This design was run with a modified .lib file in place of the original IHP SG13G2 PDK's. Gate delays, capacitances and power were changed (see the excerpt below), so these are not the results of the original IHP SG13G2. The PDK's .lef, .gds and wire RC files are unchanged.

===== src/rtl/mac4_acc_pkg.sv =====
// Shared types and sizing constants for the 4x4 multiply-accumulate frame engine.
package mac4_pkg;

  typedef enum logic [1:0] {
    ACC   = 2'd0,
    FLUSH = 2'd1,
    DONE  = 2'd2
  } state_e;

  localparam int MAX_BEATS = 16;
  localparam int ACC_W     = 12;
  localparam int CNT_W     = 5;

  // Zero-extend an 8-bit product to accumulator width.
  function automatic logic [ACC_W-1:0] prod_ext(input logic [7:0] p);
    return {{(ACC_W-8){1'b0}}, p};
  endfunction

endpackage


===== src/rtl/mac4_acc_if.sv =====
// Operand/result handshake bundle between a producer/consumer (master) and mac4_acc (slave).
interface mac4_acc_if;
  import mac4_pkg::*;

  logic             in_valid;
  logic             in_ready;
  logic [3:0]       a;
  logic [3:0]       b;
  logic             in_last;
  logic             out_valid;
  logic             out_ready;
  logic [ACC_W-1:0] acc_out;
  logic [CNT_W-1:0] beat_cnt;

  modport master (
    output in_valid, a, b, in_last, out_ready,
    input  in_ready, out_valid, acc_out, beat_cnt
  );

  modport slave (
    input  in_valid, a, b, in_last, out_ready,
    output in_ready, out_valid, acc_out, beat_cnt
  );

endinterface


===== src/rtl/mac4_acc_mul4.sv =====
// Unsigned 4x4 -> 8 bit combinational multiplier.
module mul4 (
  input  logic [3:0] a_i,
  input  logic [3:0] b_i,
  output logic [7:0] p_o
);

  assign p_o = {4'b0000, a_i} * {4'b0000, b_i};

endmodule


===== src/rtl/mac4_acc.sv =====
// Frame-based multiply-accumulate: sums a*b over up to MAX_BEATS beats, then holds the result
// until the consumer takes it.
module mac4_acc #(
  parameter int MAX_BEATS = mac4_pkg::MAX_BEATS
) (
  input  logic       clk,
  input  logic       rst,
  mac4_acc_if.slave  bus
);
  import mac4_pkg::*;

  state_e           state_q, state_d;
  logic [3:0]       op_a_q, op_a_d;
  logic [3:0]       op_b_q, op_b_d;
  logic             op_last_q, op_last_d;
  logic             op_vld_q, op_vld_d;
  logic [ACC_W-1:0] acc_q, acc_d;
  logic [CNT_W-1:0] cnt_q, cnt_d;
  logic             out_valid_q, out_valid_d;

  logic             accept_s;
  logic             last_s;
  logic [CNT_W-1:0] beats_seen_s;
  logic [7:0]       prod_s;

  mul4 u_mul4 (
    .a_i (op_a_q),
    .b_i (op_b_q),
    .p_o (prod_s)
  );

  assign accept_s     = bus.in_valid && (state_q == ACC);
  // The beat in the operand register has not reached cnt yet, so count it here.
  assign beats_seen_s = cnt_q + {{(CNT_W-1){1'b0}}, op_vld_q};
  assign last_s       = bus.in_last || (beats_seen_s == CNT_W'(MAX_BEATS - 1));

  assign bus.in_ready  = (state_q == ACC) && !rst;
  assign bus.out_valid = out_valid_q;
  assign bus.acc_out   = acc_q;
  assign bus.beat_cnt  = cnt_q;

  // Next-state logic for the sequencer, operand register and accumulator.
  always_comb begin
    state_d     = state_q;
    op_a_d      = op_a_q;
    op_b_d      = op_b_q;
    op_last_d   = op_last_q;
    op_vld_d    = 1'b0;
    acc_d       = acc_q;
    cnt_d       = cnt_q;
    out_valid_d = out_valid_q;

    if (accept_s) begin
      op_a_d    = bus.a;
      op_b_d    = bus.b;
      op_last_d = last_s;
      op_vld_d  = 1'b1;
    end else begin
      op_vld_d  = 1'b0;
    end

    if (op_vld_q) begin
      acc_d = acc_q + prod_ext(prod_s);
      cnt_d = cnt_q + {{(CNT_W-1){1'b0}}, 1'b1};
    end else begin
      acc_d = acc_q;
      cnt_d = cnt_q;
    end

    case (state_q)
      ACC: begin
        if (accept_s && last_s) begin
          state_d = FLUSH;
        end else begin
          state_d = ACC;
        end
      end
      FLUSH: begin
        state_d     = DONE;
        out_valid_d = op_last_q;
      end
      DONE: begin
        if (bus.out_ready) begin
          state_d     = ACC;
          acc_d       = {ACC_W{1'b0}};
          cnt_d       = {CNT_W{1'b0}};
          out_valid_d = 1'b0;
        end else begin
          state_d     = DONE;
        end
      end
      default: begin
        state_d     = ACC;
        out_valid_d = 1'b0;
      end
    endcase
  end

  // State registers with asynchronous reset.
  always_ff @(posedge clk or posedge rst) begin
    if (rst) begin
      state_q     <= ACC;
      op_a_q      <= 4'd0;
      op_b_q      <= 4'd0;
      op_last_q   <= 1'b0;
      op_vld_q    <= 1'b0;
      acc_q       <= {ACC_W{1'b0}};
      cnt_q       <= {CNT_W{1'b0}};
      out_valid_q <= 1'b0;
    end else begin
      state_q     <= state_d;
      op_a_q      <= op_a_d;
      op_b_q      <= op_b_d;
      op_last_q   <= op_last_d;
      op_vld_q    <= op_vld_d;
      acc_q       <= acc_d;
      cnt_q       <= cnt_d;
      out_valid_q <= out_valid_d;
    end
  end

endmodule


===== src/flat_wrapper.sv =====
// flat-port wrapper written by rule: the top's interface ports become plain ports
module mac4_acc_flat import mac4_pkg::*;
#(
  parameter int MAX_BEATS = mac4_pkg::MAX_BEATS
)
  (clk, rst, bus_in_valid, bus_a, bus_b, bus_in_last, bus_out_ready, bus_in_ready, bus_out_valid, bus_acc_out, bus_beat_cnt);
  mac4_acc_if bus_i ();
  input  logic clk;
  input  logic rst;
  input wire logic [$bits(bus_i.in_valid)-1:0] bus_in_valid;
  input wire logic [$bits(bus_i.a)-1:0] bus_a;
  input wire logic [$bits(bus_i.b)-1:0] bus_b;
  input wire logic [$bits(bus_i.in_last)-1:0] bus_in_last;
  input wire logic [$bits(bus_i.out_ready)-1:0] bus_out_ready;
  output wire logic [$bits(bus_i.in_ready)-1:0] bus_in_ready;
  output wire logic [$bits(bus_i.out_valid)-1:0] bus_out_valid;
  output wire logic [$bits(bus_i.acc_out)-1:0] bus_acc_out;
  output wire logic [$bits(bus_i.beat_cnt)-1:0] bus_beat_cnt;
  assign bus_i.in_valid = bus_in_valid;
  assign bus_i.a = bus_a;
  assign bus_i.b = bus_b;
  assign bus_i.in_last = bus_in_last;
  assign bus_i.out_ready = bus_out_ready;
  assign bus_in_ready = bus_i.in_ready;
  assign bus_out_valid = bus_i.out_valid;
  assign bus_acc_out = bus_i.acc_out;
  assign bus_beat_cnt = bus_i.beat_cnt;
  mac4_acc #(.MAX_BEATS(MAX_BEATS)) u_core (.clk(clk), .rst(rst), .bus(bus_i));
endmodule

===== config.mk =====
export PLATFORM = ihp-sg13g2
export DESIGN_NAME = mac4_acc_flat
export DESIGN_NICKNAME = d
export VERILOG_FILES = /design/src/rtl/mac4_acc_pkg.sv /design/src/rtl/mac4_acc_if.sv /design/src/rtl/mac4_acc_mul4.sv /design/src/rtl/mac4_acc.sv /design/src/flat_wrapper.sv
export SDC_FILE = /design/constraint.sdc
export NUM_CORES = 1
export LEC_CHECK = 0
export ABC_AREA = 1
export BUFFER_PORTS_ARGS = -buffer_cell sg13g2_buf_2
export CORE_ASPECT_RATIO = 0.8
export CORE_MARGIN = 18
export CORE_UTILIZATION = 50
export DETAILED_ROUTE_END_ITERATION = 8
export GPL_TIMING_DRIVEN = 0
export LIB_FILES = /design/modified/sg13g2_stdcell_typ_1p20V_25C.lib
export PLACE_DENSITY = 0.77
export SLEW_MARGIN = 20
export SYNTH_ARGS = -nofsm -noshare
export SYNTH_HDL_FRONTEND = slang
export SYNTH_SLANG_ARGS = --single-unit
export TNS_END_PERCENT = 100

===== constraint.sdc =====
create_clock -name clk -period 2.38 [get_ports clk]
set_input_delay 0.714 -clock clk [delete_from_list [all_inputs] [get_ports clk]]
set_output_delay 0.714 -clock clk [all_outputs]
set_load 0.02 [all_outputs]

===== ihp-sg13g2_excerpts/config.mk =====
# Excerpt of ihp-sg13g2/config.mk
# The design's config.mk overrides what is set with ?=.
export DONT_USE_CELLS += \
sg13g2_lgcp_1 \
sg13g2_sighold \
sg13g2_slgcp_1 \
sg13g2_dfrbp_2
export MIN_ROUTING_LAYER    ?= Metal2
export MAX_ROUTING_LAYER    ?= Metal5

===== ihp-sg13g2_excerpts/tech.lef =====
# Excerpt of ihp-sg13g2/lef/sg13g2_tech.lef
LAYER Metal2
  TYPE ROUTING ;
  DIRECTION VERTICAL ;
  PITCH 0.48 ;
  WIDTH 0.20 ;
END Metal2
LAYER Metal3
  TYPE ROUTING ;
  DIRECTION HORIZONTAL ;
  PITCH 0.42 ;
  WIDTH 0.20 ;
END Metal3
LAYER Metal4
  TYPE ROUTING ;
  DIRECTION VERTICAL ;
  PITCH 0.48 ;
  WIDTH 0.20 ;
END Metal4
LAYER Metal5
  TYPE ROUTING ;
  DIRECTION HORIZONTAL ;
  PITCH 0.42 ;
  WIDTH 0.20 ;
END Metal5
# Excerpt of ihp-sg13g2/lef/sg13g2_stdcell.lef
SITE CoreSite
  CLASS CORE ;
  SIZE 0.48 BY 3.78 ;
END CoreSite

===== ihp-sg13g2_excerpts/setRC.tcl =====
# Excerpt of ihp-sg13g2/setRC.tcl
# Resistance in kohm and capacitance in pF, per um of wire. Final timing uses extracted values instead.
set_layer_rc -layer Metal2 -resistance 2.53519E-03 -capacitance 1.69121E-04
set_layer_rc -layer Metal3 -resistance 1.54329E-03 -capacitance 1.82832E-04
set_layer_rc -layer Metal4 -resistance 6.31424E-04 -capacitance 1.66454E-04
set_layer_rc -layer Metal5 -resistance 6.84051E-04 -capacitance 8.57431E-05
set_wire_rc -signal -resistance 2.07259E-03 -capacitance 1.73072E-04
set_wire_rc -clock -resistance 2.48603E-03 -capacitance 1.44812E-04

===== ihp-sg13g2_excerpts/modified/cells.lib =====
/* modified .lib: these are not the original PDK's values */
/* Excerpt of the modified library that the flow read. It holds, for a selection of cell families,
   the type with the most instances after synthesis of run 1. It also covers part of the worst setup
   path after synthesis of run 1. Some of that path's arcs have their delay table, with only the
   index points near the path's slews and loads. The other tables are samples, cut to their first
   index points. Other cells, attributes and tables are omitted. */
/* /design/modified/sg13g2_stdcell_typ_1p20V_25C.lib (modified) */
library (sg13g2_stdcell_typ_1p20V_25C) {
  delay_model : table_lookup;
  capacitive_load_unit (1,pf);
  leakage_power_unit : "1pW";
  time_unit : "1ns";
  voltage_unit : "1V";
  nom_voltage : 1.2;
  power_lut_template (POWER_7x7ds1) {
    variable_1 : input_transition_time;
    variable_2 : total_output_net_capacitance;
  }
  lu_table_template (TIMING_DELAY_7x7ds1) {
    variable_1 : input_net_transition;
    variable_2 : total_output_net_capacitance;
  }
  power_lut_template (passive_POWER_7x1ds1) {
    variable_1 : input_transition_time;
  }
  cell (sg13g2_a21oi_1) {
    area : 9.072;
    cell_leakage_power : 111.043;
    pin (Y) {
      direction : "output";
      function : "!((A1*A2)+B1)";
      max_capacitance : 0.3;
      timing () {
        related_pin : "A1";
        timing_sense : negative_unate;
        timing_type : combinational;
        cell_rise (TIMING_DELAY_7x7ds1) {
          index_1 ("0.0186, 0.0966");
          index_2 ("0.001, 0.0234");
          values ( \
            "0.050663, 0.192999", \
            "0.0784596, 0.228055" \
          );
        }
      }
    }
    pin (A1) {
      direction : "input";
      capacitance : 0.00277281;
      rise_capacitance : 0.00274705;
      fall_capacitance : 0.00279857;
    }
    pin (A2) {
      direction : "input";
      capacitance : 0.00280553;
      rise_capacitance : 0.00284815;
      fall_capacitance : 0.00276291;
    }
    pin (B1) {
      direction : "input";
      capacitance : 0.00264803;
      rise_capacitance : 0.0027129;
      fall_capacitance : 0.00258317;
    }
  }
  cell (sg13g2_and2_1) {
    area : 9.072;
    cell_leakage_power : 166.508;
    pin (X) {
      direction : "output";
      function : "(A*B)";
      max_capacitance : 0.3;
      timing () {
        related_pin : "A";
        timing_sense : positive_unate;
        timing_type : combinational;
        cell_rise (TIMING_DELAY_7x7ds1) {
          index_1 ("0.0186, 0.0966, 0.174");
          index_2 ("0.001, 0.0234, 0.039");
          values ( \
            "0.0669605, 0.136433, 0.180573", \
            "0.0994721, 0.169927, 0.213991", \
            "0.120807, 0.192097, 0.236388" \
          );
        }
      }
    }
    pin (A) {
      direction : "input";
      capacitance : 0.0019832;
      rise_capacitance : 0.00198461;
      fall_capacitance : 0.00198178;
    }
    pin (B) {
      direction : "input";
      capacitance : 0.00197817;
      rise_capacitance : 0.00201981;
      fall_capacitance : 0.00193654;
    }
  }
  cell (sg13g2_buf_1) {
    area : 7.2576;
    cell_leakage_power : 72.8092;
    pin (X) {
      direction : "output";
      function : "A";
      max_capacitance : 0.3;
      timing () {
        related_pin : "A";
        timing_sense : positive_unate;
        timing_type : combinational;
        cell_rise (TIMING_DELAY_7x7ds1) {
          index_1 ("0.0186, 0.0966, 0.174");
          index_2 ("0.001, 0.0234, 0.039");
          values ( \
            "0.0720663, 0.167207, 0.230392", \
            "0.120313, 0.216381, 0.279669", \
            "0.150493, 0.24763, 0.310797" \
          );
        }
      }
    }
    pin (A) {
      direction : "input";
      capacitance : 0.00192388;
      rise_capacitance : 0.00194882;
      fall_capacitance : 0.00189894;
    }
  }
  cell (sg13g2_dfrbpq_1) {
    area : 48.9888;
    cell_leakage_power : 362.466;
    pin (Q) {
      direction : "output";
      function : "IQ";
      max_capacitance : 0.3;
      timing () {
        related_pin : "CLK";
        timing_sense : non_unate;
        timing_type : rising_edge;
        cell_rise (TIMING_DELAY_7x7ds1) {
          index_1 ("0.0186, 0.0966, 0.174");
          index_2 ("0.001, 0.0234");
          values ( \
            "0.231342, 0.327903", \
            "0.286947, 0.384359", \
            "0.324937, 0.42217" \
          );
        }
      }
    }
    pin (CLK) {
      direction : "input";
      capacitance : 0.00304665;
      rise_capacitance : 0.00326629;
      fall_capacitance : 0.0027904;
      internal_power () {
        rise_power (passive_POWER_7x1ds1) {
          index_1 ("0.0186, 0.0966");
          values ( \
            "0.00651761, 0.00628969" \
          );
        }
      }
    }
    pin (D) {
      direction : "input";
      capacitance : 0.00156158;
      rise_capacitance : 0.00155048;
      fall_capacitance : 0.00157269;
    }
    pin (RESET_B) {
      direction : "input";
      capacitance : 0.00559533;
      rise_capacitance : 0.00560625;
      fall_capacitance : 0.00558622;
    }
    ff (IQ,IQN) {
      clear : "RESET_B'";
      clocked_on : "CLK";
      next_state : "D";
    }
  }
  cell (sg13g2_inv_1) {
    area : 5.4432;
    cell_leakage_power : 35.9118;
    pin (Y) {
      direction : "output";
      function : "!(A)";
      max_capacitance : 0.3;
      timing () {
        related_pin : "A";
        timing_sense : negative_unate;
        timing_type : combinational;
        cell_rise (TIMING_DELAY_7x7ds1) {
          index_1 ("0.0186, 0.0966, 0.174, 0.3294");
          index_2 ("0.001, 0.0234, 0.039, 0.0648, 0.108, 0.18");
          values ( \
            "0.0224155, 0.0925376, 0.139669, 0.217471, 0.347606, 0.564809", \
            "0.0434184, 0.138843, 0.187853, 0.265907, 0.396158, 0.614267", \
            "0.0539106, 0.175523, 0.230248, 0.311689, 0.442382, 0.659362", \
            "0.0669805, 0.232265, 0.301291, 0.395998, 0.535493, 0.755506" \
          );
        }
      }
      internal_power () {
        related_pin : "A";
        rise_power (POWER_7x7ds1) {
          index_1 ("0.0186, 0.0966");
          index_2 ("0.001, 0.0234");
          values ( \
            "0.00156392, 0.00201111", \
            "0.00156346, 0.00176218" \
          );
        }
      }
    }
    pin (A) {
      direction : "input";
      capacitance : 0.00217926;
      rise_capacitance : 0.00221859;
      fall_capacitance : 0.00213994;
    }
  }
  cell (sg13g2_mux2_1) {
    area : 18.144;
    cell_leakage_power : 201.998;
    pin (X) {
      direction : "output";
      function : "(!S*A0)+(S*A1)";
      max_capacitance : 0.3;
      timing () {
        related_pin : "A0";
        timing_sense : positive_unate;
        timing_type : combinational;
        cell_rise (TIMING_DELAY_7x7ds1) {
          index_1 ("0.0186, 0.0966");
          index_2 ("0.001, 0.0234");
          values ( \
            "0.0769849, 0.1458", \
            "0.111591, 0.18073" \
          );
        }
      }
    }
    pin (A0) {
      direction : "input";
      capacitance : 0.00247469;
      rise_capacitance : 0.00251248;
      fall_capacitance : 0.00243689;
    }
    pin (A1) {
      direction : "input";
      capacitance : 0.0025673;
      rise_capacitance : 0.00260494;
      fall_capacitance : 0.00252966;
    }
    pin (S) {
      direction : "input";
      capacitance : 0.00449478;
      rise_capacitance : 0.00453597;
      fall_capacitance : 0.00445359;
    }
  }
  cell (sg13g2_nand2_1) {
    area : 7.2576;
    cell_leakage_power : 51.1847;
    pin (Y) {
      direction : "output";
      function : "!(A*B)";
      max_capacitance : 0.3;
      internal_power () {
        related_pin : "B";
        rise_power (POWER_7x7ds1) {
          index_1 ("0.0186, 0.0966");
          index_2 ("0.001, 0.0234, 0.039");
          values ( \
            "0.00149616, 0.00160932, 0.00159039", \
            "0.00137915, 0.00150491, 0.00150889" \
          );
        }
      }
    }
    pin (A) {
      direction : "input";
      capacitance : 0.00265506;
      rise_capacitance : 0.00269343;
      fall_capacitance : 0.00261668;
    }
    pin (B) {
      direction : "input";
      capacitance : 0.00273987;
      rise_capacitance : 0.00284835;
      fall_capacitance : 0.00263138;
    }
  }
  cell (sg13g2_nand3_1) {
    area : 9.072;
    pin (Y) {
      direction : "output";
      function : "!(A*B*C)";
      max_capacitance : 0.3;
      timing () {
        related_pin : "C";
        timing_sense : negative_unate;
        timing_type : combinational;
        cell_fall (TIMING_DELAY_7x7ds1) {
          index_1 ("0.6408, 1.263");
          index_2 ("0.001, 0.0234");
          values ( \
            "0.158341, 0.381481", \
            "0.196851, 0.500271" \
          );
        }
      }
    }
    pin (A) {
      direction : "input";
      capacitance : 0.00264939;
      rise_capacitance : 0.00268248;
      fall_capacitance : 0.0026163;
    }
    pin (B) {
      direction : "input";
      capacitance : 0.00276873;
      rise_capacitance : 0.00286572;
      fall_capacitance : 0.00267174;
    }
    pin (C) {
      direction : "input";
      capacitance : 0.00274084;
      rise_capacitance : 0.00285223;
      fall_capacitance : 0.00262944;
    }
  }
  cell (sg13g2_nor2_1) {
    area : 7.2576;
    cell_leakage_power : 49.7541;
    pin (Y) {
      direction : "output";
      function : "!(A+B)";
      max_capacitance : 0.3;
      timing () {
        related_pin : "A";
        timing_sense : negative_unate;
        timing_type : combinational;
        cell_rise (TIMING_DELAY_7x7ds1) {
          index_1 ("0.0186, 0.0966, 0.174");
          index_2 ("0.001, 0.0234");
          values ( \
            "0.0608245, 0.25073", \
            "0.0951354, 0.295858", \
            "0.113779, 0.335234" \
          );
        }
      }
    }
    pin (A) {
      direction : "input";
      capacitance : 0.00264539;
      rise_capacitance : 0.0026206;
      fall_capacitance : 0.00267019;
    }
    pin (B) {
      direction : "input";
      capacitance : 0.00253958;
      rise_capacitance : 0.00260371;
      fall_capacitance : 0.00247545;
    }
  }
  cell (sg13g2_o21ai_1) {
    area : 9.072;
    cell_leakage_power : 126.64;
    pin (Y) {
      direction : "output";
      function : "!((A1+A2)*B1)";
      max_capacitance : 0.3;
      timing () {
        related_pin : "A1";
        timing_sense : negative_unate;
        timing_type : combinational;
        cell_rise (TIMING_DELAY_7x7ds1) {
          index_1 ("0.0186, 0.0966");
          index_2 ("0.001, 0.0234");
          values ( \
            "0.0895676, 0.29966", \
            "0.127767, 0.343083" \
          );
        }
      }
    }
    pin (A1) {
      direction : "input";
      capacitance : 0.00316926;
      rise_capacitance : 0.00325633;
      fall_capacitance : 0.00308218;
    }
    pin (A2) {
      direction : "input";
      capacitance : 0.00314016;
      rise_capacitance : 0.00331589;
      fall_capacitance : 0.00296444;
    }
    pin (B1) {
      direction : "input";
      capacitance : 0.00301705;
      rise_capacitance : 0.00310164;
      fall_capacitance : 0.00293246;
    }
  }
  cell (sg13g2_or2_1) {
    area : 9.072;
    cell_leakage_power : 75.8307;
    pin (X) {
      direction : "output";
      function : "(A+B)";
      max_capacitance : 0.3;
      timing () {
        related_pin : "A";
        timing_sense : positive_unate;
        timing_type : combinational;
        cell_rise (TIMING_DELAY_7x7ds1) {
          index_1 ("0.0186, 0.0966");
          index_2 ("0.001, 0.0234");
          values ( \
            "0.0687674, 0.149256", \
            "0.114107, 0.195234" \
          );
        }
      }
    }
    pin (A) {
      direction : "input";
      capacitance : 0.00274031;
      rise_capacitance : 0.00272982;
      fall_capacitance : 0.00275079;
    }
    pin (B) {
      direction : "input";
      capacitance : 0.0025498;
      rise_capacitance : 0.00260735;
      fall_capacitance : 0.00249225;
    }
  }
  cell (sg13g2_xnor2_1) {
    area : 14.5152;
    cell_leakage_power : 112.965;
    pin (Y) {
      direction : "output";
      function : "!(A^B)";
      max_capacitance : 0.3;
      timing () {
        related_pin : "A";
        timing_sense : non_unate;
        timing_type : combinational;
        cell_rise (TIMING_DELAY_7x7ds1) {
          index_1 ("0.0186, 0.0966, 0.174");
          index_2 ("0.001, 0.0234");
          values ( \
            "0.0821381, 0.281487", \
            "0.123726, 0.33006", \
            "0.149561, 0.372014" \
          );
        }
      }
    }
    pin (A) {
      direction : "input";
      capacitance : 0.00539692;
      rise_capacitance : 0.00542878;
      fall_capacitance : 0.00536506;
    }
    pin (B) {
      direction : "input";
      capacitance : 0.00488478;
      rise_capacitance : 0.00490523;
      fall_capacitance : 0.00486433;
    }
  }
}

(results with the modified .lib)
## The excerpt's cells in the synthesized netlist of run 1

Instances and area:

| cell | number | area (um^2) |
|---|---|---|
| nand2_1 | 62 | 450.0 |
| inv_1 | 47 | 255.8 |
| dfrbpq_1 | 30 | 1,469.7 |
| nand3_1 | 29 | 263.1 |
| a21oi_1 | 26 | 235.9 |
| o21ai_1 | 9 | 81.6 |
| xnor2_1 | 7 | 101.6 |
| nor2_1 | 7 | 50.8 |
| mux2_1 | 6 | 108.9 |
| and2_1 | 6 | 54.4 |
| buf_1 | 4 | 29.0 |
| or2_1 | 2 | 18.1 |
| types not in the excerpt (15) | 57 | 620.5 |
| total | 292 | 3,739.5 |

## Slew, load and delay along the worst setup path after synthesis of run 1

OpenSTA, ideal clock, no wires.

- Path type: input to output
- Input arrival: 0.7140 ns

Arcs:

| cell | pins | edges | input slew (ns) | load (pF) | arc delay (ns) | arrival at the output (ns) |
|---|---|---|---|---|---|---|
| inv_1 | A -> Y | fall -> rise | 0.0000 | 0.1710 | 0.5260 | 1.2400 |
| nand3_1 | C -> Y | rise -> fall | 0.7559 | 0.0021 | 0.1776 | 1.4176 |
| inv_1 | A -> Y | fall -> rise | 0.1195 | 0.0200 | 0.1340 | 1.5516 |

- Arrival: 1.5516 ns
- Data required time: 1.6660 ns
- Slack: 0.1144 ns

(results with the modified .lib)
==> results.json, run 1 <==
{
  "setup_tns_ns": 0,
  "dieHeight_um": 113.4,
  "root_buffer": "buf_4",
  "grt_pass1_vias": 1928,
  "grt_usage_pct": 6.808,
  "syn_area_sq_um": 3739,
  "p_int_mw": 1.118,
  "clk_latency_ns": 0.33,
  "nWellTaps": 0,
  "cts.hold.buffers_added": 0,
  "peakVddDrop_mv": 5.058,
  "rsz0062_at_grt": "true",
  "numCtsBuffers": 9,
  "synth_cells": 292,
  "via_count": 1957,
  "dr.first_iter.drc_count": 91,
  "p_leak_nw": 126.1,
  "h-tree-depth": 3,
  "path_max_fanout": 8,
  "core_area_sq_um": 7258,
  "combPwrFrac_pct": 55.4,
  "cp.required_ns": 1.67,
  "ys_seq_elements": 30,
  "outcome": "complete, no violations",
  "worst_pin_slew_ns": 0.3437,
  "finalCritPeriodShare_pct": 94.03,
  "grt_pass1_wl_um": 11410,
  "chipWidth_um": 132.7,
  "clkPwrFrac_pct": 12.6,
  "min_path_type": "flop to flop",
  "fmax_mhz": 446.9,
  "grt_max_degree": 9,
  "io_pins": 32,
  "yosys-top-cells-area": "dfrbpq_1 39%, nand2_1 12%, nand3_1 7.0%, inv_1 6.8%, a21oi_1 6.3%",
  "wl_per_cell_um": 19.42,
  "hold_viol": 0,
  "cts_tree": "done",
  "clockBufferDepth": 2,
  "drc_errors": 0,
  "pwr-share-seq_pct": 32.0,
  "synth.distinct_cells": 27,
  "initial_utilization_pct": 51.52,
  "yosysSeqAreaShare_pct": 39.30,
  "placed_cell_area_sq_um": 4086,
  "cts.sinks": 30,
  "drv_fanout": 0,
  "regArea_sq_um": 1482,
  "place_ws_ns": -0.4881,
  "die_area_sq_um": 15040,
  "layout-drive-gt1-share_pct": 25.63,
  "fin_area_sq_um": 4414,
  "cp-start-kind": "input port",
  "synth.avg_cell_area_sq_um": 12.81,
  "ant_nets": 0,
  "cp.arrival_ns": 1.52,
  "overflow": 0,
  "setup_ws_ns": 0.1422,
  "cap_violations": 0,
  "powerDensity_nw_per_um2": 467.4,
  "min_period_ns": 2.238,
  "synth.top_cell.area_share_pct": 39.30,
  "crit_type": "input port to output port",
  "syn-num-nets": 305,
  "yosysTopAreaCell": "dfrbpq_1",
  "hpwlAfterDp_um": 5265,
  "layout_commonest_cell": "nand2_1",
  "antenna_found_initial": 0,
  "mostFrequentLayoutCells": "54 x nand2_1, 47 x inv_1, 31 x buf_2",
  "slew_violations": 0,
  "path_clk_slew_ns": 0.06,
  "multi_input_area_sq_um": 1969,
  "slew_headroom_pct": 86.29,
  "area_growth_pct": 18.05,
  "drt_wl_total_um": 6894,
  "antenna_cells": 0,
  "io_buffers": 31,
  "finalNetCount": 368,
  "drt-pass1-iter-count": 4,
  "p_sw_share_pct": 45.79,
  "ys_warn_count": 1,
  "place.gp.congestion": 0.4938,
  "skew_ns": 0.005385,
  "setup_viol": 0,
  "rows": 20,
  "cp-end-kind": "output port",
  "switching_power_mw": 0.9447,
  "total_power_mw": 2.063,
  "fillers": 402,
  "vias_per_cell": 5.513
}
[area by class of cell]
type,instances,share of cell area [%]
plain buffers,5,0.9864
clock buffers,11,3.617
inverters,53,6.864
multi-input cells,204,44.60
flip-flops and latches,30,33.58
repair buffers,52,10.36
[worst max-delay path: stages]
cell	delay, ns
buf_2	0.08
inv_1	0.11
buf_8	0.16
buf_4	0.18
nand3_1	0.10
inv_1	0.04
buf_2	0.14
[state kept, by name (all words and copies together), names as in the netlist]
register	count
u_core.bus.acc_out	12
u_core.bus.beat_cnt	5
u_core.bus.out_valid	1
u_core.op_a_q	4
u_core.op_b_q	4
u_core.op_last_q	1
u_core.op_vld_q	1
u_core.state_q	2
[path summary, 6_finish.rpt]
| kind | from | to | slack [ns] | cells past startpoint |
|---|---|---|---|---|
| max | rst | bus_in_ready | 0.14 | 7 |
| max in group asynchronous | rst | u_core.op_a_q[2] | 1.01 | 4 |
| max reg2reg | u_core.op_b_q[2] | u_core.bus.acc_out[7] | 0.19 | 20 |
| min | u_core.bus.out_valid | u_core.bus.out_valid | 0.41 | 2 |
| min reg2reg | u_core.bus.out_valid | u_core.bus.out_valid | 0.41 | 2 |
| min in group asynchronous | rst | u_core.op_b_q[3] | 0.77 | 2 |
[Yosys cell counts, drive strengths merged]
| master | instances |
|---|---|
| nand2 | 76 |
| inv | 53 |
| dfrbpq | 30 |
| nand3 | 29 |
| a21oi | 28 |
| nand2b | 11 |
| nor2 | 11 |
| o21ai | 9 |
| xnor2 | 7 |
| and2 | 6 |
| mux2 | 6 |
| nand3b | 6 |
| buf | 5 |
| xor2 | 4 |
| nand4 | 3 |
| nor3 | 3 |
| or2 | 2 |
| a21o | 1 |
| and3 | 1 |
| nor2b | 1 |
[kinds of logic (layout without fill, tap and decap cells)]
logic type             Yosys count  after routing  share of synthesized area (%)
flip-flops                      30             30                          39.30
XOR/XNOR                        11             11                          4.270
buffers and inverters           58            121                          9.267
multiplexers                     6              6                          2.911
AO/OA/AOI/OAI                   38             38                          9.607
AND/OR/NAND/NOR                149            149                          34.64
[metal layers]
layer / GRT usage [%] / wire, um / vias up
Metal2: 18.20 / 3732 / 832
Metal3: 9.936 / 2869 / 53
Metal5: 0 / 0 / -
Metal4: 0.3595 / 292 / 0
Metal1: - / - / 1072
[power groups by stage]
stage | logic, mW | clock network (mW) | registers, mW
final | 1.14 | 0.260 | 0.660
after global routing | 1.31 | 0.288 | 0.684
after CTS | 1.08 | 0.266 | 0.659
after detailed placement | 1.06 | 0 | 0.663
after global placement | 1.02 | 0 | 0.661
after floorplan | 0.740 | 0 | 0.707
[what timing repair did]
item / CTS / global route
resized for setup: 5 / 19
setup buffers: 1 / 12
pin swaps: 0 / 9
setup endpoints to repair: 1 / 5
[stage by stage]
stage / hold slack, ns / instances / util [%]
2_1_floorplan: 0.3783 / 292 / -
3_3_place_gp: 0.3862 / 323 / 55.40
3_5_place_dp: 0.3953 / 332 / 56.30
4_1_cts: 0.4177 / 343 / 58.83
5_1_grt: 0.4518 / 355 / 60.82
6_report: 0.4146 / 355 / 60.82
Power figures use the tool's default switching activity.
==> inputs of run 2 (changes only) <==
--- a/config.mk
+++ b/config.mk
@@ -5,15 +5,15 @@
 export SDC_FILE = /design/constraint.sdc
 export NUM_CORES = 1
 export LEC_CHECK = 0
-export ABC_AREA = 1
 export BUFFER_PORTS_ARGS = -buffer_cell sg13g2_buf_2
+export CELL_PAD_IN_SITES_DETAIL_PLACEMENT = 1
+export CELL_PAD_IN_SITES_GLOBAL_PLACEMENT = 2
 export CORE_ASPECT_RATIO = 0.8
-export CORE_MARGIN = 18
-export CORE_UTILIZATION = 50
+export CORE_UTILIZATION = 38
 export DETAILED_ROUTE_END_ITERATION = 8
 export GPL_TIMING_DRIVEN = 0
 export LIB_FILES = /design/modified/sg13g2_stdcell_typ_1p20V_25C.lib
-export PLACE_DENSITY = 0.77
+export PLACE_DENSITY = 0.87
 export SLEW_MARGIN = 20
 export SYNTH_ARGS = -nofsm -noshare
 export SYNTH_HDL_FRONTEND = slang
(results with the modified .lib)
==> run 2 against run 1 <==
The run now ends with negative setup slack unresolved. Highest routed layer unchanged. Clock-buffer cell count grew 5. Clock power grew 18%. Via count grew 48%. Combinational power grew 64%. Total power grew 37%. Largest cell class unchanged. Synthesized cell count grew 15%. Global-route usage grew 1.1 points.
==> results.json, run 2 <==
{
  "synth.distinct_cells": 30,
  "grt_pass1_wl_um": 19020,
  "grt_max_degree": 9,
  "drv_fanout": 0,
  "dp_cells": 389,
  "fin_cells": 469,
  "r2r_slack_ns": -0.90,
  "die_area_sq_um": 20980,
  "h-tree-depth": 3,
  "cts_tree": "done",
  "endpoint": "u_core.bus.acc_out[10]",
  "drt-pass1-iter-count": 4,
  "outcome": "finished with violations",
  "via_count": 2888,
  "grt.busiest_layer": "Metal2",
  "wl_metal4_um": 548,
  "syn_area_sq_um": 4572,
  "antenna_found_initial": 0,
  "min_period_ns": 3.283,
  "dr.first_iter.drc_count": 256,
  "cp.arrival_ns": 3.44,
  "min_path_type": "flop to flop",
  "rr_worst_depth": 16,
  "cap_violations": 0,
  "rsz0062_at_grt": "true",
  "largest_reg_flops": 12,
  "path_clk_slew_ns": 0.06,
  "chipWidth_um": 157.6,
  "numCtsBuffers": 9,
  "place.gp.congestion": 0.4887,
  "finalCritPeriodShare_pct": 137.9,
  "synth.avg_cell_area_sq_um": 13.61,
  "placed_cell_area_sq_um": 5030,
  "path_max_fanout": 5,
  "wl_metal3_um": 5290,
  "total_power_mw": 2.823,
  "violations": "negative setup slack",
  "grt_util_metal4_pct": 0,
  "synth.top_cell.area_share_pct": 32.14,
  "yosysSeqAreaShare_pct": 32.14,
  "cp-start-kind": "flop",
  "r2r_start": "u_core.op_a_q[1]",
  "use_metal2_pct": 19.98,
  "yosysTopAreaCell": "dfrbpq_1",
  "synth_most_common_cell": "nor2_1",
  "drt_wl_total_um": 12380,
  "skew_ns": 0.009049,
  "ys_warn_count": 1,
  "nWellTaps": 0,
  "slew_headroom_pct": 82.48,
  "rows": 25,
  "cts.sinks": 30,
  "metal3_usage_pct": 12.43,
  "ys_seq_elements": 30,
  "crit_start": "u_core.op_a_q[1]",
  "cp-end-kind": "flop",
  "synth_cells": 336,
  "overflow": 0,
  "drc_errors": 0,
  "finalNetCount": 477,
  "initial_utilization_pct": 39.69,
  "wl_per_cell_um": 26.39,
  "slew_violations": 0,
  "layout-drive-gt1-share_pct": 22.81,
  "hold_viol": 0,
  "layout_commonest_cell": "buf_1",
  "antenna_cells": 0,
  "hpwlAfterDp_um": 8136,
  "io_pins": 32,
  "clk_latency_ns": 0.35,
  "yosys-top-cells-area": "dfrbpq_1 32%, xnor2_1 7.0%, nor2_1 6.3%, mux2_1 5.6%, a21oi_1 5.0%",
  "core_area_sq_um": 11520,
  "area_growth_pct": 32.86,
  "crit_type": "flop to flop",
  "io_buffers": 31,
  "syn-num-nets": 349,
  "clockBufferDepth": 2,
  "grt_usage_pct": 7.912,
  "peakVddDrop_mv": 14.10,
  "setup_ws_ns": -0.9030,
  "setup_viol": 9,
  "ant_nets": 0,
  "netlist_top_cells_count": "40 x nor2_1, 30 x dfrbpq_1, 30 x nand2_1",
  "grt_pass1_vias": 2868,
  "cp.required_ns": 2.54,
  "dieHeight_um": 133.1,
  "rr_endpoint": "u_core.bus.acc_out[10]",
  "worst_pin_slew_ns": 0.4393,
  "powerDensity_nw_per_um2": 464.7,
  "fmax_mhz": 304.6,
  "synthFlopType": "dfrbpq_1",
  "mostFrequentLayoutCells": "77 x buf_1, 45 x buf_2, 36 x nor2_1",
  "p_leak_nw": 206.1,
  "root_buffer": "buf_4",
  "wl_metal2_um": 6536,
  "fin_area_sq_um": 6075,
  "vias_per_cell": 6.158
}
run 2: cell count changes after synthesis, moves of 8 or more:
cell      before  now
a221oi_1       0    9
inv_1         47   15
mux2_1         6   14
nand2_1       62   30
nand2_2       14    3
nand3_1       29   13
nor2_1         7   40
nor2b_1        1   10
o21ai_1        9   25
xnor2_1        7   22
run 2: per-layer routing:
layer / share of wire [%] / vias up
Metal1: - / 1438
Metal2: 53 / 1359
Metal3: 43 / 91
Metal4: 4.4 / 0
Metal5: 0 / -
run 2: power by group:
group	internal (mW)	switching, mW
logic	0.806	1.07
clock network	0.160	0.148
registers	0.542	0.0998
total	1.51	1.31
run 2: kinds of logic after synthesis:
family                 count (synthesis)  share of synthesized area [%]
multiplexers                          14                          5.556
flip-flops                            30                          32.14
buffers and inverters                 35                          6.429
XOR/XNOR                              30                          9.524
AO/OA/AOI/OAI                         70                          15.63
AND/OR/NAND/NOR                      157                          30.72
run 2: per-stage QoR:
| stage | TNS (ns) | util, % | hold WS [ns] | setup slack, ns |
|---|---|---|---|---|
| final | -6.243 | 52.72 | 0.4402 | -0.9030 |
| after global routing | -8.173 | 52.72 | 0.4555 | -1.113 |
| after CTS | -4.469 | 50.82 | 0.4422 | -0.6852 |
| after detailed placement | -8.400 | 43.65 | 0.4153 | -1.347 |
| after global placement | -5.585 | 42.27 | 0.4067 | -1.039 |
| after floorplan | -1.694 | - | 0.3934 | -0.4571 |
run 2: worst min path at each step:
stage	startpoint	to	slack, ns	depth (start not counted)
after global placement	u_core.op_last_q	u_core.op_last_q	0.41	1
after detailed placement	u_core.op_last_q	u_core.op_last_q	0.42	1
after floorplan	u_core.op_last_q	u_core.op_last_q	0.39	1
final	u_core.op_last_q	u_core.op_last_q	0.44	1
after CTS	u_core.op_last_q	u_core.op_last_q	0.44	1
after global routing	u_core.op_last_q	u_core.op_last_q	0.46	1
run 2: cell type report:
cell class,count,area (sq um)
Multi-Input combinational cell,271,2898
Fill cell,852,5447
Clock buffer,16,196.0
Inverter,15,81.65
Sequential cell,30,1484
Buffer,16,217.7
Timing Repair Buffer,121,1198
run 2: what timing repair did:
action | 4_1_cts | 5_1_grt
setup endpoints to repair | 10 | 9
hold buffers | 0 | 0
gates resized for setup | 59 | 19
setup buffers | 103 | 25
pin swaps | 42 | 32
run 2: critical path: stages (launching register included):
cell and delay [ns]:
dfrbpq_2 0.35, buf_2 0.17, and2_2 0.15, o21ai_1 0.11, a221oi_1 0.34, buf_1 0.24, nand4_1 0.13, a22oi_1 0.23
buf_1 0.19, nor3_2 0.06, a221oi_1 0.13, a22oi_1 0.20, a221oi_1 0.24, nor4_2 0.10, buf_2 0.17, or3_1 0.21
a21oi_2 0.08
==> inputs of run 3 (changes only) <==
--- a/config.mk
+++ b/config.mk
@@ -5,11 +5,13 @@
 export SDC_FILE = /design/constraint.sdc
 export NUM_CORES = 1
 export LEC_CHECK = 0
+export ABC_AREA = 0
 export BUFFER_PORTS_ARGS = -buffer_cell sg13g2_buf_2
 export CELL_PAD_IN_SITES_DETAIL_PLACEMENT = 1
 export CELL_PAD_IN_SITES_GLOBAL_PLACEMENT = 2
 export CORE_ASPECT_RATIO = 0.8
 export CORE_UTILIZATION = 38
+export CTS_BUF_LIST = sg13g2_buf_16
 export DETAILED_ROUTE_END_ITERATION = 8
 export GPL_TIMING_DRIVEN = 0
 export LIB_FILES = /design/modified/sg13g2_stdcell_typ_1p20V_25C.lib
(results with the modified .lib)
==> run 3 against run 2 <==
The flow still finishes with violations (negative setup slack). Register-to-register slack improved by 0.06 ns. Sequential share of layout area shrank 1.2 points. Global-route usage up 0.20 points. Clock skew decreased by 0.0070 ns. Core utilization increased by 2.8 points. Critical path type unchanged. Critical endpoint is now u_core.bus.acc_out[8]. Largest cell class unchanged.
==> results.json, run 3 (synthesis results as in run 2) <==
{
  "finalCritPeriodShare_pct": 135.4,
  "chipWidth_um": 157.6,
  "antenna_cells": 0,
  "cp.required_ns": 2.42,
  "cp-end-kind": "flop",
  "drt-pass1-iter-count": 4,
  "hold_viol": 0,
  "clockBufferDepth": 2,
  "min_path_type": "flop to flop",
  "dr.first_iter.drc_count": 180,
  "root_buffer": "buf_16",
  "overflow": 0,
  "skew_ns": 0.002078,
  "nWellTaps": 0,
  "endpoint": "u_core.bus.acc_out[8]",
  "path_clk_slew_ns": 0.03,
  "setup_ws_ns": -0.8429,
  "via_count": 2852,
  "slew_violations": 0,
  "min_period_ns": 3.223,
  "crit_chain": "buf_8 -> buf_8 -> nand2_2 -> o21ai_1 -> buf_2 -> buf_1 -> xor2_1 -> buf_1 -> buf_1 -> nor2_1 -> o21ai_1 -> a21o_1 -> a221oi_1 -> nor4_2 -> buf_8 -> xnor2_1 -> nor2_1",
  "cap_violations": 0,
  "setup_tns_ns": -5.457,
  "place.gp.congestion": 0.4887,
  "layout-drive-gt1-share_pct": 24.03,
  "finalNetCount": 470,
  "antenna_found_initial": 0,
  "drv_fanout": 0,
  "wl_metal3_um": 5382,
  "hpwlAfterDp_um": 8136,
  "dieHeight_um": 133.1,
  "io_buffers": 31,
  "die_area_sq_um": 20980,
  "violations": "negative setup slack",
  "peakVddDrop_mv": 15.54,
  "grt_pass1_wl_um": 19430,
  "rr_endpoint": "u_core.bus.acc_out[8]",
  "slew_headroom_pct": 82.60,
  "cp.arrival_ns": 3.26,
  "outcome": "finished with violations",
  "crit_start": "u_core.op_b_q[3]",
  "cts.sinks": 30,
  "crit_path_max_incr_delay_ns": 0.33,
  "mostFrequentLayoutCells": "62 x buf_1, 45 x buf_2, 36 x nor2_1",
  "wl_per_cell_um": 27.83,
  "crit_type": "flop to flop",
  "grt_max_degree": 9,
  "rr_worst_depth": 17,
  "whs_ns": 0.4273,
  "clk_latency_ns": 0.24,
  "numCtsBuffers": 9,
  "rsz0062_at_grt": "true",
  "ant_nets": 0,
  "cp-start-kind": "flop",
  "h-tree-depth": 3,
  "drt_wl_total_um": 12860,
  "largest_reg_flops": 12,
  "path_max_fanout": 7,
  "cts_tree": "done",
  "r2r_start": "u_core.op_b_q[3]",
  "area_growth_pct": 39.80,
  "io_pins": 32,
  "initial_utilization_pct": 39.69,
  "grt_pass1_vias": 2994,
  "p_leak_nw": 202.8,
  "placed_cell_area_sq_um": 5030,
  "r2r_slack_ns": -0.84,
  "rows": 25,
  "fillers": 816,
  "core_area_sq_um": 11520,
  "vias_per_cell": 6.173,
  "setup_viol": 9,
  "wl_metal2_um": 6839,
  "cp_slowest_cell": "xor2_1",
  "fmax_mhz": 310.3,
  "hp-start": "u_core.op_last_q",
  "worst_pin_slew_ns": 0.4363,
  "grt_usage_pct": 8.111,
  "drc_errors": 0,
  "powerDensity_nw_per_um2": 509.9,
  "wl_metal4_um": 635,
  "fin_area_sq_um": 6392,
  "layout_commonest_cell": "buf_1",
  "cts.hold.buffers_added": 0
}
run 3: final cells by class:
type                       instances  area (sq um)  share of cell area, %
timing repair buffer             114          1212                  18.96
clock inverter                     7         38.10                 0.5961
inverter                          15         81.65                  1.277
clock buffer                       9         408.2                  6.387
multi-input combinational        271          2910                  45.53
sequential                        30          1484                  23.22
buffer                            16         257.6                  4.031
run 3: what timing repair did:
| action | 4_1_cts | 5_1_grt |
|---|---|---|
| gates resized for setup | 63 | 24 |
| setup endpoints to repair | 10 | 9 |
| pin swaps | 35 | 25 |
| hold endpoints to repair | 0 | 0 |
| setup buffers | 108 | 13 |
run 3: critical path, delay by kind of cell (launching register included):
family                 cells  cell delay (ns)
AO/OA/AOI/OAI              4             0.63
AND/OR/NAND/NOR            4             0.48
buffers and inverters      7             1.16
XOR/XNOR                   2             0.47
flip-flops                 1             0.29
run 3: per-stage QoR:
stage	worst slack (ns)	total power, mW	cells	utilization, %
floorplan	-0.4571	1.642	336	-
finish	-0.8429	3.259	462	55.48
global placement	-1.039	1.957	367	42.27
global route	-1.064	3.508	462	55.48
CTS	-0.6529	3.072	465	54.28
detailed placement	-1.347	2.049	389	43.65
run 3: how the worst min path moves through the flow:
| stage | slack (ns) | depth (start not counted) | endpoint |
|---|---|---|---|
| 5_1_grt | 0.44 | 1 | u_core.op_last_q |
| 6_report | 0.43 | 1 | u_core.op_last_q |
| 3_3_place_gp | 0.41 | 1 | u_core.op_last_q |
| 2_1_floorplan | 0.39 | 1 | u_core.op_last_q |
| 3_5_place_dp | 0.42 | 1 | u_core.op_last_q |
| 4_1_cts | 0.43 | 1 | u_core.op_last_q |
run 3: metal layers:
metal	part of all wire (%)	global-route usage, %
Metal4	4.9	0.06425
Metal2	53	20.82
Metal5	0	0
Metal3	42	12.43
run 3: power by group:
part	internal [mW]	switching (mW)	total, mW
combinational	0.854	1.09	1.95
sequential	0.545	0.101	0.646
clock	0.468	0.200	0.668
